==> config.mk <==
export PLATFORM = ihp-sg13g2
export DESIGN_NAME = add_sub_arbiter
export DESIGN_NICKNAME = d
export VERILOG_FILES = /design/src/rtl/add_sub_arbiter.sv
export SDC_FILE = /design/constraint.sdc
export NUM_CORES = 1
export LEC_CHECK = 0
export ABC_AREA = 1
export BUFFER_PORTS_ARGS = -buffer_cell sg13g2_buf_2
export CAP_MARGIN = 15
export CORE_AREA = 18 18 93 88
export DETAILED_ROUTE_END_ITERATION = 10
export DIE_AREA = 0 0 111 106
export MAX_ROUTING_LAYER = Metal4
export SYNTH_ARGS = -nofsm -noshare
export SYNTH_HDL_FRONTEND = slang
export SYNTH_SLANG_ARGS = --single-unit
==> constraint.sdc <==
create_clock -name clk -period 0.8 [get_ports clk]
set_input_delay 0 -clock clk [delete_from_list [all_inputs] [get_ports clk]]
set_output_delay 0 -clock clk [all_outputs]
set_load 0.005 [all_outputs]
==> src/rtl/add_sub_arbiter.sv <==
// Round-robin sequencer sharing one combinational sign-magnitude add/sub unit between two requesters.
// Optional statistics counters (ops0/ops1/zeros) are enabled by defining ADDSUB_ARB_STATS_EN.
module add_sub_arbiter #(
  parameter int SETTLE_CYCLES = 2,
  parameter int CNT_W         = 8
) (
  input  logic             clk,
  input  logic             rst_n,
  input  logic             req0,
  input  logic [2:0]       a0,
  input  logic [2:0]       b0,
  input  logic             sel0,
  input  logic             req1,
  input  logic [2:0]       a1,
  input  logic [2:0]       b1,
  input  logic             sel1,
  output logic             done0,
  output logic             done1,
  output logic [4:0]       res,
  output logic             res_zero,
  output logic             busy,
`ifdef ADDSUB_ARB_STATS_EN
  output logic [CNT_W-1:0] ops0,
  output logic [CNT_W-1:0] ops1,
  output logic [CNT_W-1:0] zeros,
`endif
  output logic [2:0]       au_num1,
  output logic [2:0]       au_num2,
  output logic             au_sel,
  input  logic [4:0]       au_result,
  input  logic             au_zero
);

  typedef enum logic [1:0] {
    IDLE    = 2'd0,
    ISSUE   = 2'd1,
    SETTLE  = 2'd2,
    CAPTURE = 2'd3
  } state_e;

  localparam logic [3:0] SettleLoad = 4'(SETTLE_CYCLES - 1);

  // Out-of-range settings have no meaningful hardware; this block stays empty for legal ones.
  if (SETTLE_CYCLES < 1 || SETTLE_CYCLES > 15 || CNT_W < 1) begin : g_illegal_params
  end

  state_e     state_q, state_d;
  logic       rr_q, rr_d;
  logic       gnt_q, gnt_d;
  logic [3:0] cnt_q, cnt_d;
  logic [2:0] num1_q, num1_d;
  logic [2:0] num2_q, num2_d;
  logic       sel_q, sel_d;
  logic       done0_q, done0_d;
  logic       done1_q, done1_d;
  logic [4:0] res_q, res_d;
  logic       zero_q, zero_d;
  logic       win;

  // Pointed-to requester wins if requesting, otherwise the other one.
  assign win = rr_q ? req1 : ~req0;

  always_ff @(posedge clk or negedge rst_n) begin
    if (!rst_n) begin
      state_q <= IDLE;
      rr_q    <= 1'b0;
      gnt_q   <= 1'b0;
      cnt_q   <= 4'd0;
      num1_q  <= 3'b000;
      num2_q  <= 3'b000;
      sel_q   <= 1'b0;
      done0_q <= 1'b0;
      done1_q <= 1'b0;
      res_q   <= 5'b00000;
      zero_q  <= 1'b0;
    end else begin
      state_q <= state_d;
      rr_q    <= rr_d;
      gnt_q   <= gnt_d;
      cnt_q   <= cnt_d;
      num1_q  <= num1_d;
      num2_q  <= num2_d;
      sel_q   <= sel_d;
      done0_q <= done0_d;
      done1_q <= done1_d;
      res_q   <= res_d;
      zero_q  <= zero_d;
    end
  end

  always_comb begin
    state_d = state_q;
    rr_d    = rr_q;
    gnt_d   = gnt_q;
    cnt_d   = cnt_q;
    num1_d  = num1_q;
    num2_d  = num2_q;
    sel_d   = sel_q;
    done0_d = 1'b0;
    done1_d = 1'b0;
    res_d   = res_q;
    zero_d  = zero_q;
    case (state_q)
      IDLE: begin
        if (req0 || req1) begin
          gnt_d   = win;
          num1_d  = win ? a1 : a0;
          num2_d  = win ? b1 : b0;
          sel_d   = win ? sel1 : sel0;
          state_d = ISSUE;
        end
      end
      ISSUE: begin
        cnt_d   = SettleLoad;
        state_d = SETTLE;
      end
      SETTLE: begin
        if (cnt_q == 4'd0) begin
          state_d = CAPTURE;
        end else begin
          cnt_d = cnt_q - 4'd1;
        end
      end
      CAPTURE: begin
        res_d   = au_result;
        zero_d  = au_zero;
        done0_d = ~gnt_q;
        done1_d = gnt_q;
        rr_d    = ~gnt_q;
        state_d = IDLE;
      end
      default: state_d = IDLE;
    endcase
  end

  assign done0    = done0_q;
  assign done1    = done1_q;
  assign res      = res_q;
  assign res_zero = zero_q;
  assign busy     = (state_q != IDLE);
  assign au_num1  = num1_q;
  assign au_num2  = num2_q;
  assign au_sel   = sel_q;

`ifdef ADDSUB_ARB_STATS_EN
  logic [CNT_W-1:0] ops0_q, ops1_q, zeros_q;

  // Saturating counters, all advanced on the capture cycle of a transaction.
  always_ff @(posedge clk or negedge rst_n) begin
    if (!rst_n) begin
      ops0_q  <= '0;
      ops1_q  <= '0;
      zeros_q <= '0;
    end else if (state_q == CAPTURE) begin
      if (!gnt_q && ops0_q != '1) begin
        ops0_q <= ops0_q + CNT_W'(1);
      end
      if (gnt_q && ops1_q != '1) begin
        ops1_q <= ops1_q + CNT_W'(1);
      end
      if (au_zero && zeros_q != '1) begin
        zeros_q <= zeros_q + CNT_W'(1);
      end
    end
  end

  assign ops0  = ops0_q;
  assign ops1  = ops1_q;
  assign zeros = zeros_q;
`endif

endmodule

Word level (Yosys, flattened, before mapping):

Cells that the tools add are included.

* order comparisons: 0
* bitwise logic cells: 2
* multipliers: 0
* reductions and logical operators: 8
* muxes and demuxes: 11
* shift operators: 0
* div/mod/pow operators: 0
* equal/unequal tests: 6
* add/subtract/negate cells: 1

Operators with widths (count)
* $pmux W2 S4: 1
* $pmux W4 S2: 1
* $mux W3: 2
* $ne A2 B2 Y1 const B: 3
* $reduce_and A2 Y1: 3
* $eq A2 B2 Y1 const B: 2
* $logic_not A4 Y1: 1
* $mux W1: 4
* $mux W2: 2
* $mux W4: 1
* $reduce_bool A2 Y1: 2
* $sub A4 B1 Y4 const B: 1
* $eq A2 B1 Y1 const B: 1
* $logic_not A2 Y1: 1
* $not A1 Y1: 2
* $logic_or A1 B1 Y1: 1

* ROM bits: 0
* bits in writable memories: 0
* bits of input ports: 24
* flip-flop bits (word level): 23
* output and inout bits: 16
* latch bits: 0
* memories kept: 0
* word-level logic and storage cells: 39

Depth between registers and ports, before layout:

Gate-level depths: netlist of run 1.

* word-level depth: 3
* mapped depth: 6
* mapped depth without buffers: 6

Worst setup path before layout of run 1:

OpenSTA, ideal clock, no wires.

* path kind: reg2reg
* from: register state_q[0]
* to: register num1_q[0] (netlist: au_num1[0])
* data required time: 0.678 ns
* path buffers: 1
* data arrival time: 0.579 ns
* cell stages (with the launch flop): 6
* library setup time: 0.122 ns
* slack: 0.099 ns
* path through: dfrbpq_1 nor2_2 o21ai_1 buf_8 a21oi_2 a21oi_2

* cells in the longest elaborated chain, start to end: 2

RTL lines
* start: declaration: line 47 `state_e state_q, state_d;`
* start signal: assignment: line 77 `state_q <= state_d;`
* $logic_not A2 Y1: line 103 `case (state_q)`
* $reduce_and A2 Y1 (no line)
* end signal: assignment: line 81 `num1_q <= num1_d;`
* end: declaration: line 51 `logic [2:0] num1_q, num1_d;`

No other way between the ends.
A chain may end at the register's enable or synchronous reset.

Final worst setup path of run 1:

* from: register state_q[1]
* to: register num1_q[2] (netlist: au_num1[2])

Same word-level chain as after synthesis.

==> results of run 1 <==
## state kept, by name, indices dropped and copies added, names as in the netlist
register / count
done1: 1
state_q: 2
rr_q: 1
done0: 1
au_num2: 3
au_num1: 3
res: 5
cnt_q: 4
res_zero: 1
gnt_q: 1
au_sel: 1
## synthesized netlist by cell type, types with 2 or more instances
cell,count
dfrbpq_1,23
nand2_1,18
a21oi_2,14
nor2_1,10
inv_1,9
mux2_1,6
o21ai_1,4
nand3_1,3
nand2_2,2
nor2_2,2
xnor2_1,2
## worst max-delay path: cells and delay by family, from the launching register on
family	cells	cell delay, ns
DFF	1	0.20
AOI/OAI and AO/OA	3	0.23
and+or+nand+nor	1	0.07
buffers and inverters	1	0.14
## final cells by class
| cell class | instances | area [sq um] | share of cell area, % |
|---|---|---|---|
| clock inverters | 1 | 5.443 | 0.2008 |
| multi-input cells | 65 | 700.4 | 25.84 |
| clock buffers | 5 | 72.58 | 2.677 |
| repair buffers | 69 | 722.1 | 26.64 |
| flip-flops and latches | 23 | 1134 | 41.83 |
| inverters | 11 | 76.20 | 2.811 |
## logic make-up (layout without fill, tap and decap cells)
group           after synthesis  count (layout)
simple gates                 38              38
flops                        23              23
compound gates               19              19
buf+inv                      13              86
mux                           6               6
xor+xnor                      2               2
## metal layers
layer   track usage (%)  vias to the layer above
Metal5                -                        -
Metal4                0                        0
Metal3            7.309                        6
Metal2            12.13                      389
Metal1                -                      493
## how the worst max path moves through the flow
| stage | from | to | cells after the start |
|---|---|---|---|
| after global placement | state_q[1] | au_num2[2] | 5 |
| after CTS | state_q[1] | au_sel | 5 |
| final | state_q[1] | au_num1[2] | 5 |
| after global routing | state_q[1] | au_sel | 5 |
| after detailed placement | state_q[1] | au_sel | 5 |
| after floorplan | state_q[0] | au_num1[0] | 5 |
## where the power goes
part           total (mW)  switching [mW]  internal [mW]
clock               0.476           0.242          0.234
sequential           2.47           0.183           2.29
combinational        1.57           0.769          0.802
total                4.52            1.19           3.32
## repair_timing
action | CTS | global route
hold buffers | 12 | 2
gates resized for setup | 2 | 8
setup buffers | 2 | 3
gates cloned | 0 | 0
endpoints found under the setup margin | 7 | 13
pin swaps | 0 | 2
hold endpoints to repair | 12 | 2
## through the flow
step	setup WS (ns)	hold WS, ns	util (%)
6_report	0.03252	0.01764	53.55
5_1_grt	-0.01990	0.009029	53.55
4_1_cts	0.01230	0.0008451	52.01
3_5_place_dp	-0.02455	0.1883	46.24
3_3_place_gp	0.009359	0.1846	46.24
2_1_floorplan	0.09922	0.09701	-
==> flow_summary.toml, run 1 <==
[die]
coreArea_sq_mm = 0.005062
boundaryPins = 40
row_count = 18
taps = 0
die_height_um = 106
fp.dieW_um = 111
die_area_sq_mm = 0.01177
start_util_pct = 38.03

[synthesis]
yosysUniqueCellTypes = 19
synthXorXnorAreaFrac_pct = 1.508
synth.area.mux_share_pct = 5.655
yosysSeqAreaShare_pct = 58.53
avgSynthCellArea_sq_um = 19.06
syn_inst = 101
yosys.area.top_type = "dfrbpq_1"
synthesis.nets = 125
yosys_warnings = 1
synth_comb_area_leader = "simple AND/OR/NAND/NOR gates"
synth_ff_type = "dfrbpq_1"
yosys-top-cells-area = "dfrbpq_1 (59%), a21oi_2 (11%), nand2_1 (6.8%)"
synth_seq_cells = 23
synth-simple-area-share_pct = 15.74
synth_area_sq_mm = 0.001925
synth_top_area_share_pct = 58.53
synth-compound-area-share_pct = 13.10

[placed_design]
portBuffers = 39
finalWeightedCongestion = 0.6231
placed_cell_area_sq_mm = 0.002341
placedCellCount = 149
dpl.hpwl_mm = 2.914

[grt]
grt_pass1_wl_mm = 5.860
overflow = 0
grt_pass1_vias = 947
grt_max_degree = 9
grt_usage_pct = 6.574
antenna_found_initial = 0

[setup_path]
path_max_fanout = 4
r2r-start = "state_q[1]"
crit_top_cell = "a21oi_2"
r2r-end = "au_num1[2]"
critPathSlowestCell = "dfrbpq_2"
slowest_delay_ns = 0.20
path_cells = "nor2_2, o21ai_1, buf_2, a21oi_2, a21oi_2"
crit_required_ns = 0.87
arrival_ns = 0.84
r2r_cells = 5
critical_path_class = "flip-flop to flip-flop"
endpoint_kind = "flip-flop"
reg2reg_setup_slack_ns = 0.03
critical_path.startpoint_type = "flip-flop"

[power_and_ir_drop]
finalPower_mw = 4.516
power_density_mw_per_mm2 = 1666
vdd_drop_max_mv = 10.92
p_leak_nw = 163.3

[worst_hold_path]
whs_path_depth = 3
hold_path_startpoint = "a1[1]"
holdPathEnd = "au_num1[1]"
hold_path.class = "primary input to flip-flop"

[routing]
viasPerCell = 5.103
wirelength_mm = 3.806
metal2Wirelength_mm = 2.020
drc = 0
wl_per_cell_um = 21.87
routed.top_layer = "Metal4"
drt-pass1-iter-count = 4
route.metal3.wl_mm = 1.741
metal4_length_um = 44
drtAntennaViolNets = 0
detail_route.iter0.violations = 82
vias = 888

[timing]
relSlewSlack_pct = 90.99
fmax_mhz = 1303
fin_crit_sh_pct = 95.94
setup_viol = 0
worst_pin_slew_ns = 0.2258
tns_ns = 0
rsz0062_at_grt = "yes"
hold_viol_final = 0
drv_fanout = 0
fin_skew_ns = 0.002832
fin_crit_ns = 0.7675
final_max_slew_viol_count = 0

[cts]
clkTransAtPathRegs_ns = 0.04
numCtsBuffers = 5
clock_latency_ns = 0.19
cts-root-buf = "buf_4"
clock_sinks = 23
cts_max_path_buffers = 2
ctsHtreeMaxLevel = 2
cts_tree = "built"

[layout]
fill_cells = 299
final_cell_mix = "buf_2 (43), dfrbpq_1 (19), nand2_1 (18), a21oi_2 (14), dlygate4sd3_1 (14)"
synthToLayoutAreaGrowth_pct = 40.81
drive_gt1_share_pct = 43.68
final_nets = 199
final_area_sq_mm = 0.002711
diodes = 0
final_cells = 174
final_common_cell = "buf_2"

[run]
maxCapViolations = 0

[outcome]
status = "completed"
No activity file was read; power rests on OpenSTA's default activity.
==> run 2: changes to the inputs <==
--- a/config.mk
+++ b/config.mk
@@ -12,6 +12,7 @@
 export DETAILED_ROUTE_END_ITERATION = 10
 export DIE_AREA = 0 0 111 106
 export MAX_ROUTING_LAYER = Metal4
+export RECOVER_POWER = 100
 export SYNTH_ARGS = -nofsm -noshare
 export SYNTH_HDL_FRONTEND = slang
 export SYNTH_SLANG_ARGS = --single-unit
==> run 2 against run 1 <==
Sequential power is essentially flat. Combinational power shrank 5%. Sequential share of layout area grew 0.51 points. First-iteration DRC count grew 1.2%. Routed wire length shrank 0.42%. Die area is the same. Final area shrank 1.2%.
==> flow_summary.toml, run 2 (same netlist as run 1, synthesis figures left out) <==
[outcome]
status = "completed"

[layout]
final_cell_mix = "buf_1 (29), buf_2 (25), dfrbpq_1 (19), nand2_1 (18)"
diodes = 0
final_area_sq_mm = 0.002678
synthToLayoutAreaGrowth_pct = 39.11
final_util_pct = 52.90
fill_cells = 304
final_common_cell = "buf_1"
largest_reg_flops = 5
final_nets = 199
final_cells = 174
drive_gt1_share_pct = 33.33

[worst_hold_path]
hold_path.class = "primary input to flip-flop"
holdPathEnd = "au_num1[1]"
whs_path_depth = 3
hold_path_startpoint = "a1[1]"

[grt]
antenna_found_initial = 0
grt_util_metal3_pct = 7.309
metal4_usage_pct = 0
overflow = 0
grt_pass1_vias = 947
grt_pass1_wl_mm = 5.860
grt_max_degree = 9
grt_usage_pct = 6.574
grt_busiest_layer = "Metal2"
use_metal2_pct = 12.13

[setup_path]
r2r_cells = 5
r2r-start = "state_q[1]"
arrival_ns = 0.84
crit_buf_inv = 1
path_cells = "nor2_2, o21ai_1, buf_2, a21oi_2, a21oi_2"
reg2reg_setup_slack_ns = 0.03
r2r-end = "au_sel"
crit_required_ns = 0.87
endpoint_kind = "flip-flop"
critical_path_class = "flip-flop to flip-flop"
path_depth = 5
slowest_delay_ns = 0.20
critPathSlowestCell = "dfrbpq_2"
crit_top_cell = "a21oi_2"
path_max_fanout = 4
cp_top_family = "compound AO/OA/AOI/OAI gates"
critical_path.startpoint_type = "flip-flop"
crit_start = "state_q[1]"

[routing]
wirelength_mm = 3.790
drt-pass1-iter-count = 4
vias = 896
drtAntennaViolNets = 0
route.metal3.wl_mm = 1.724
detail_route.iter0.violations = 83
drc = 0
viasPerCell = 5.149
metal2Wirelength_mm = 2.034
metal4_length_um = 31
wl_per_cell_um = 21.78

[cts]
clock_sinks = 23
numCtsBuffers = 5
ctsHtreeMaxLevel = 2
clkTransAtPathRegs_ns = 0.04
cts_tree = "built"
cts_max_path_buffers = 2
cts-root-buf = "buf_4"
clock_latency_ns = 0.19

[power_and_ir_drop]
vdd_drop_max_mv = 7.956
power_switching_mw = 1.188
switching_share_pct = 26.80
finalPower_mw = 4.435
p_int_mw = 3.246
p_leak_nw = 163.6
combPwrFrac_pct = 33.7
p_clk_share_pct = 10.8
power_density_mw_per_mm2 = 1656
pwr-share-seq_pct = 55.5

[die]
taps = 0
die_area_sq_mm = 0.01177
fp.dieW_um = 111
start_util_pct = 38.03
row_count = 18
coreArea_sq_mm = 0.005062
die_height_um = 106
boundaryPins = 40

[timing]
fmax_mhz = 1302
setup_viol = 0
tns_ns = 0
final_max_slew_viol_count = 0
fin_skew_ns = 0.002602
relSlewSlack_pct = 90.97
worst_pin_slew_ns = 0.2264
hold_viol_final = 0
fin_crit_sh_pct = 95.97
drv_fanout = 0
rsz0062_at_grt = "yes"
fin_crit_ns = 0.7678

[placed_design]
portBuffers = 39
dpl.hpwl_mm = 2.914
finalWeightedCongestion = 0.6231
placed_cell_area_sq_mm = 0.002341
placedCellCount = 149

[run]
maxCapViolations = 0
==> run 2: layout make-up <==
| type | instances | area (sq um) | share of cell area [%] |
|---|---|---|---|
| Clock buffer | 5 | 72.58 | 2.710 |
| Clock inverter | 1 | 5.443 | 0.2033 |
| Inverter | 11 | 76.20 | 2.846 |
| Multi-Input combinational cell | 65 | 700.4 | 26.15 |
| Sequential cell | 23 | 1134 | 42.34 |
| Timing Repair Buffer | 69 | 689.5 | 25.75 |
==> run 2: per-layer routing <==
layer | part of all wire [%] | up-vias
Metal3 | 45 | 6
Metal2 | 54 | 398
Metal5 | 0 | -
Metal4 | 0.82 | 0
Metal1 | - | 492
==> run 2: through the flow <==
step	hold slack (ns)	setup slack (ns)
after global routing	0.009026	-0.01990
after CTS	0.0008451	0.01230
after detailed placement	0.1883	-0.02455
after global placement	0.1846	0.009359
final	0.01758	0.03220
after floorplan	0.09701	0.09922
==> run 2: power by group through the flow <==
stage          sequential [mW]  combinational (mW)  clock, mW
6_report                  2.46                1.49      0.478
5_1_grt                   2.50                1.69      0.539
4_1_cts                   2.46                1.52      0.496
3_5_place_dp              2.47                1.45          0
3_3_place_gp              2.46                1.43          0
2_1_floorplan             2.47               0.875          0
==> run 2: how the worst max path moves through the flow <==
| stage | slack (ns) | to |
|---|---|---|
| 3_3_place_gp | 0.009 | au_num2[2] |
| 6_report | 0.03 | au_sel |
| 5_1_grt | -0.02 | au_sel |
| 4_1_cts | 0.01 | au_sel |
| 3_5_place_dp | -0.02 | au_sel |
| 2_1_floorplan | 0.1 | au_num1[0] |
==> run 2: tightest hold or removal path, stage by stage <==
cell,delay (ns)
buf_2,0.06
a21oi_2,0.07
a21oi_2,0.05
==> run 2: what timing repair did <==
action / in CTS / in global routing
setup endpoints to repair: 7 / 13
endpoints found under the hold margin: 12 / 2
pin swaps: 0 / 2
setup buffers: 2 / 3
resized for setup: 2 / 8
hold buffers: 12 / 2
==> run 3: changes to the inputs <==
--- a/config.mk
+++ b/config.mk
@@ -5,13 +5,13 @@
 export SDC_FILE = /design/constraint.sdc
 export NUM_CORES = 1
 export LEC_CHECK = 0
-export ABC_AREA = 1
 export BUFFER_PORTS_ARGS = -buffer_cell sg13g2_buf_2
 export CAP_MARGIN = 15
-export CORE_AREA = 18 18 93 88
+export CORE_AREA = 18 18 91 87
 export DETAILED_ROUTE_END_ITERATION = 10
-export DIE_AREA = 0 0 111 106
+export DIE_AREA = 0 0 109 105
 export MAX_ROUTING_LAYER = Metal4
+export PLACE_DENSITY = 0.65
 export RECOVER_POWER = 100
 export SYNTH_ARGS = -nofsm -noshare
 export SYNTH_HDL_FRONTEND = slang
==> run 3 against run 2 <==
The run now ends with setup timing unresolved. Clock power grew 4.6%. Sequential share of layout area grew 4.7 points. Register-to-register slack lost 0.07 ns. Cell count shrank 19%. Die area shrank 2.7%. Routed wire length shrank 9.0%. Critical path depth shrank 1. First-iteration DRC count shrank 53%. Fmax shrank 8.3%.
==> flow_summary.toml, run 3 <==
[grt]
overflow = 0
grt_max_degree = 9
grt_pass1_wl_mm = 5.270
grt_usage_pct = 6.255
grt_pass1_vias = 776
antenna_found_initial = 0

[timing]
final_max_slew_viol_count = 0
drv_fanout = 0
fin_skew_ns = 0.003975
layout_setup_ws_ns = -0.03691
worst_pin_slew_ns = 0.2370
fin_crit_sh_pct = 104.6
rsz0062_at_grt = "yes"
tns_ns = -0.2032
fmax_mhz = 1195
relSlewSlack_pct = 90.55
fin_crit_ns = 0.8369
hold_viol_final = 0
setup_viol = 7

[die]
row_count = 18
taps = 0
boundaryPins = 40
start_util_pct = 37.53
die_height_um = 105
die_area_sq_mm = 0.01145
coreArea_sq_mm = 0.004932
fp.dieW_um = 109

[synthesis]
synth_ff_type = "dfrbpq_1"
synth_area_sq_mm = 0.001851
synthTopCellsByCount = "dfrbpq_1 (23), mux2_1 (21), o21ai_1 (8)"
syn_inst = 83
avgSynthCellArea_sq_um = 22.30
yosysUniqueCellTypes = 18
yosys-top-cells-area = "dfrbpq_1 (61%), mux2_1 (21%), o21ai_1 (3.9%)"
yosysSeqAreaShare_pct = 60.88
synth_seq_cells = 23
yosys_warnings = 1
synth_top_area_share_pct = 60.88
yosys.area.top_type = "dfrbpq_1"
yosys.cell_count.top_type = "dfrbpq_1"
synthesis.nets = 107

[layout]
multi_input_area_sq_um = 685.8
final_common_cell = "buf_1"
final_area_sq_mm = 0.002402
fill_cells = 294
final_util_pct = 48.71
drive_gt1_share_pct = 24.82
synthToLayoutAreaGrowth_pct = 29.80
final_nets = 164
largest_reg_flops = 5
register_area_sq_mm = 0.001130
diodes = 0
final_cell_mix = "buf_1 (26), buf_2 (23), mux2_1 (21), dfrbpq_1 (21), o21ai_1 (8)"

[power_and_ir_drop]
vdd_drop_max_mv = 9.597
p_leak_nw = 171.6
power_density_mw_per_mm2 = 1727
finalPower_mw = 4.148

[worst_hold_path]
hold_path.class = "primary input to flip-flop"

[outcome]
violations = "setup timing"
status = "finished, violations left"

[setup_path]
crit_required_ns = 0.87
arrival_ns = 0.91
critical_path_class = "flip-flop to flip-flop"
critical_path.startpoint_type = "flip-flop"
path_max_fanout = 8
endpoint_kind = "flip-flop"

[cts]
cts_tree = "built"
clkTransAtPathRegs_ns = 0.04
clock_sinks = 23
ctsHtreeMaxLevel = 2
cts-root-buf = "buf_4"
clock_latency_ns = 0.19
numCtsBuffers = 5
cts_max_path_buffers = 2

[routing]
viasPerCell = 5.291
detail_route.iter0.violations = 39
vias = 746
drt-pass1-iter-count = 4
drc = 0
drtAntennaViolNets = 0
wirelength_mm = 3.450
wl_per_cell_um = 24.47

[placed_design]
portBuffers = 39
dp_worst_setup_slack_ns = -0.03808
finalWeightedCongestion = 0.6375
placed_cell_area_sq_mm = 0.002295
dpl.hpwl_mm = 2.782

[run]
maxCapViolations = 0
[run 3: cell types whose count changed in the layout (fill, tap and decap cells not counted), moves of 4 or more]
cell	before	now
mux2_1	6	21
nand2_1	18	3
a21oi_2	14	0
dlygate4sd3_1	14	2
inv_1	9	4
o21ai_1	4	8
[run 3: path summary, 6_finish.rpt]
path,from,to,slack (ns),cells past startpoint
worst max-delay path,rr_q,au_num1[1],-0.04,4
worst min register to register,gnt_q,done0,0.28,1
min in group asynchronous,rst_n,au_num2[0],0.11,1
worst max register to register,rr_q,au_num1[1],-0.04,4
worst min-delay path,au_result[0],res[0],0.01,2
max in group asynchronous,rst_n,state_q[0],0.39,2
[run 3: worst max-delay path, stage by stage (launching register included)]
cell,delay (ns)
dfrbpq_2,0.19
o21ai_1,0.13
buf_8,0.12
mux2_1,0.16
mux2_1,0.11
[run 3: kinds of logic after synthesis]
family,Yosys count,share of synthesized area [%]
AO/OA/AOI/OAI,11,5.488
buffers and inverters,5,2.059
flip-flops,23,60.88
multiplexers,21,20.59
AND/OR/NAND/NOR,23,10.98
[run 3: per-stage QoR]
step	hold WS [ns]	std cells
after floorplan	0.09701	83
after global placement	0.1992	129
after detailed placement	0.1992	129
after CTS	0.003088	137
after global routing	0.002615	141
final	0.01083	141
[run 3: what timing repair did]
action | 4_1_cts | 5_1_grt
setup endpoints to repair | 7 | 12
setup buffers | 0 | 2
pin swaps | 0 | 2
gates resized for setup | 1 | 2
hold endpoints to repair | 0 | 2
hold buffers | 0 | 2
[run 3: metal layers]
layer	track usage, %	wire length (um)
Metal4	0	13
Metal2	12.42	1993
Metal5	-	0
Metal3	6.320	1443
[run 3: area by class of cell]
type	count	area share (%)
flip-flops and latches	23	47.05
multi-input cells	55	28.55
repair buffers	52	19.86
clock buffers	7	3.625
inverters	3	0.6798
clock inverters	1	0.2266
[run 3: power by group]
| part | total [mW] | internal, mW | switching, mW |
|---|---|---|---|
| clock network | 0.500 | 0.262 | 0.238 |
| registers | 2.37 | 2.22 | 0.148 |
| logic | 1.27 | 0.747 | 0.528 |
| total | 4.15 | 3.23 | 0.915 |
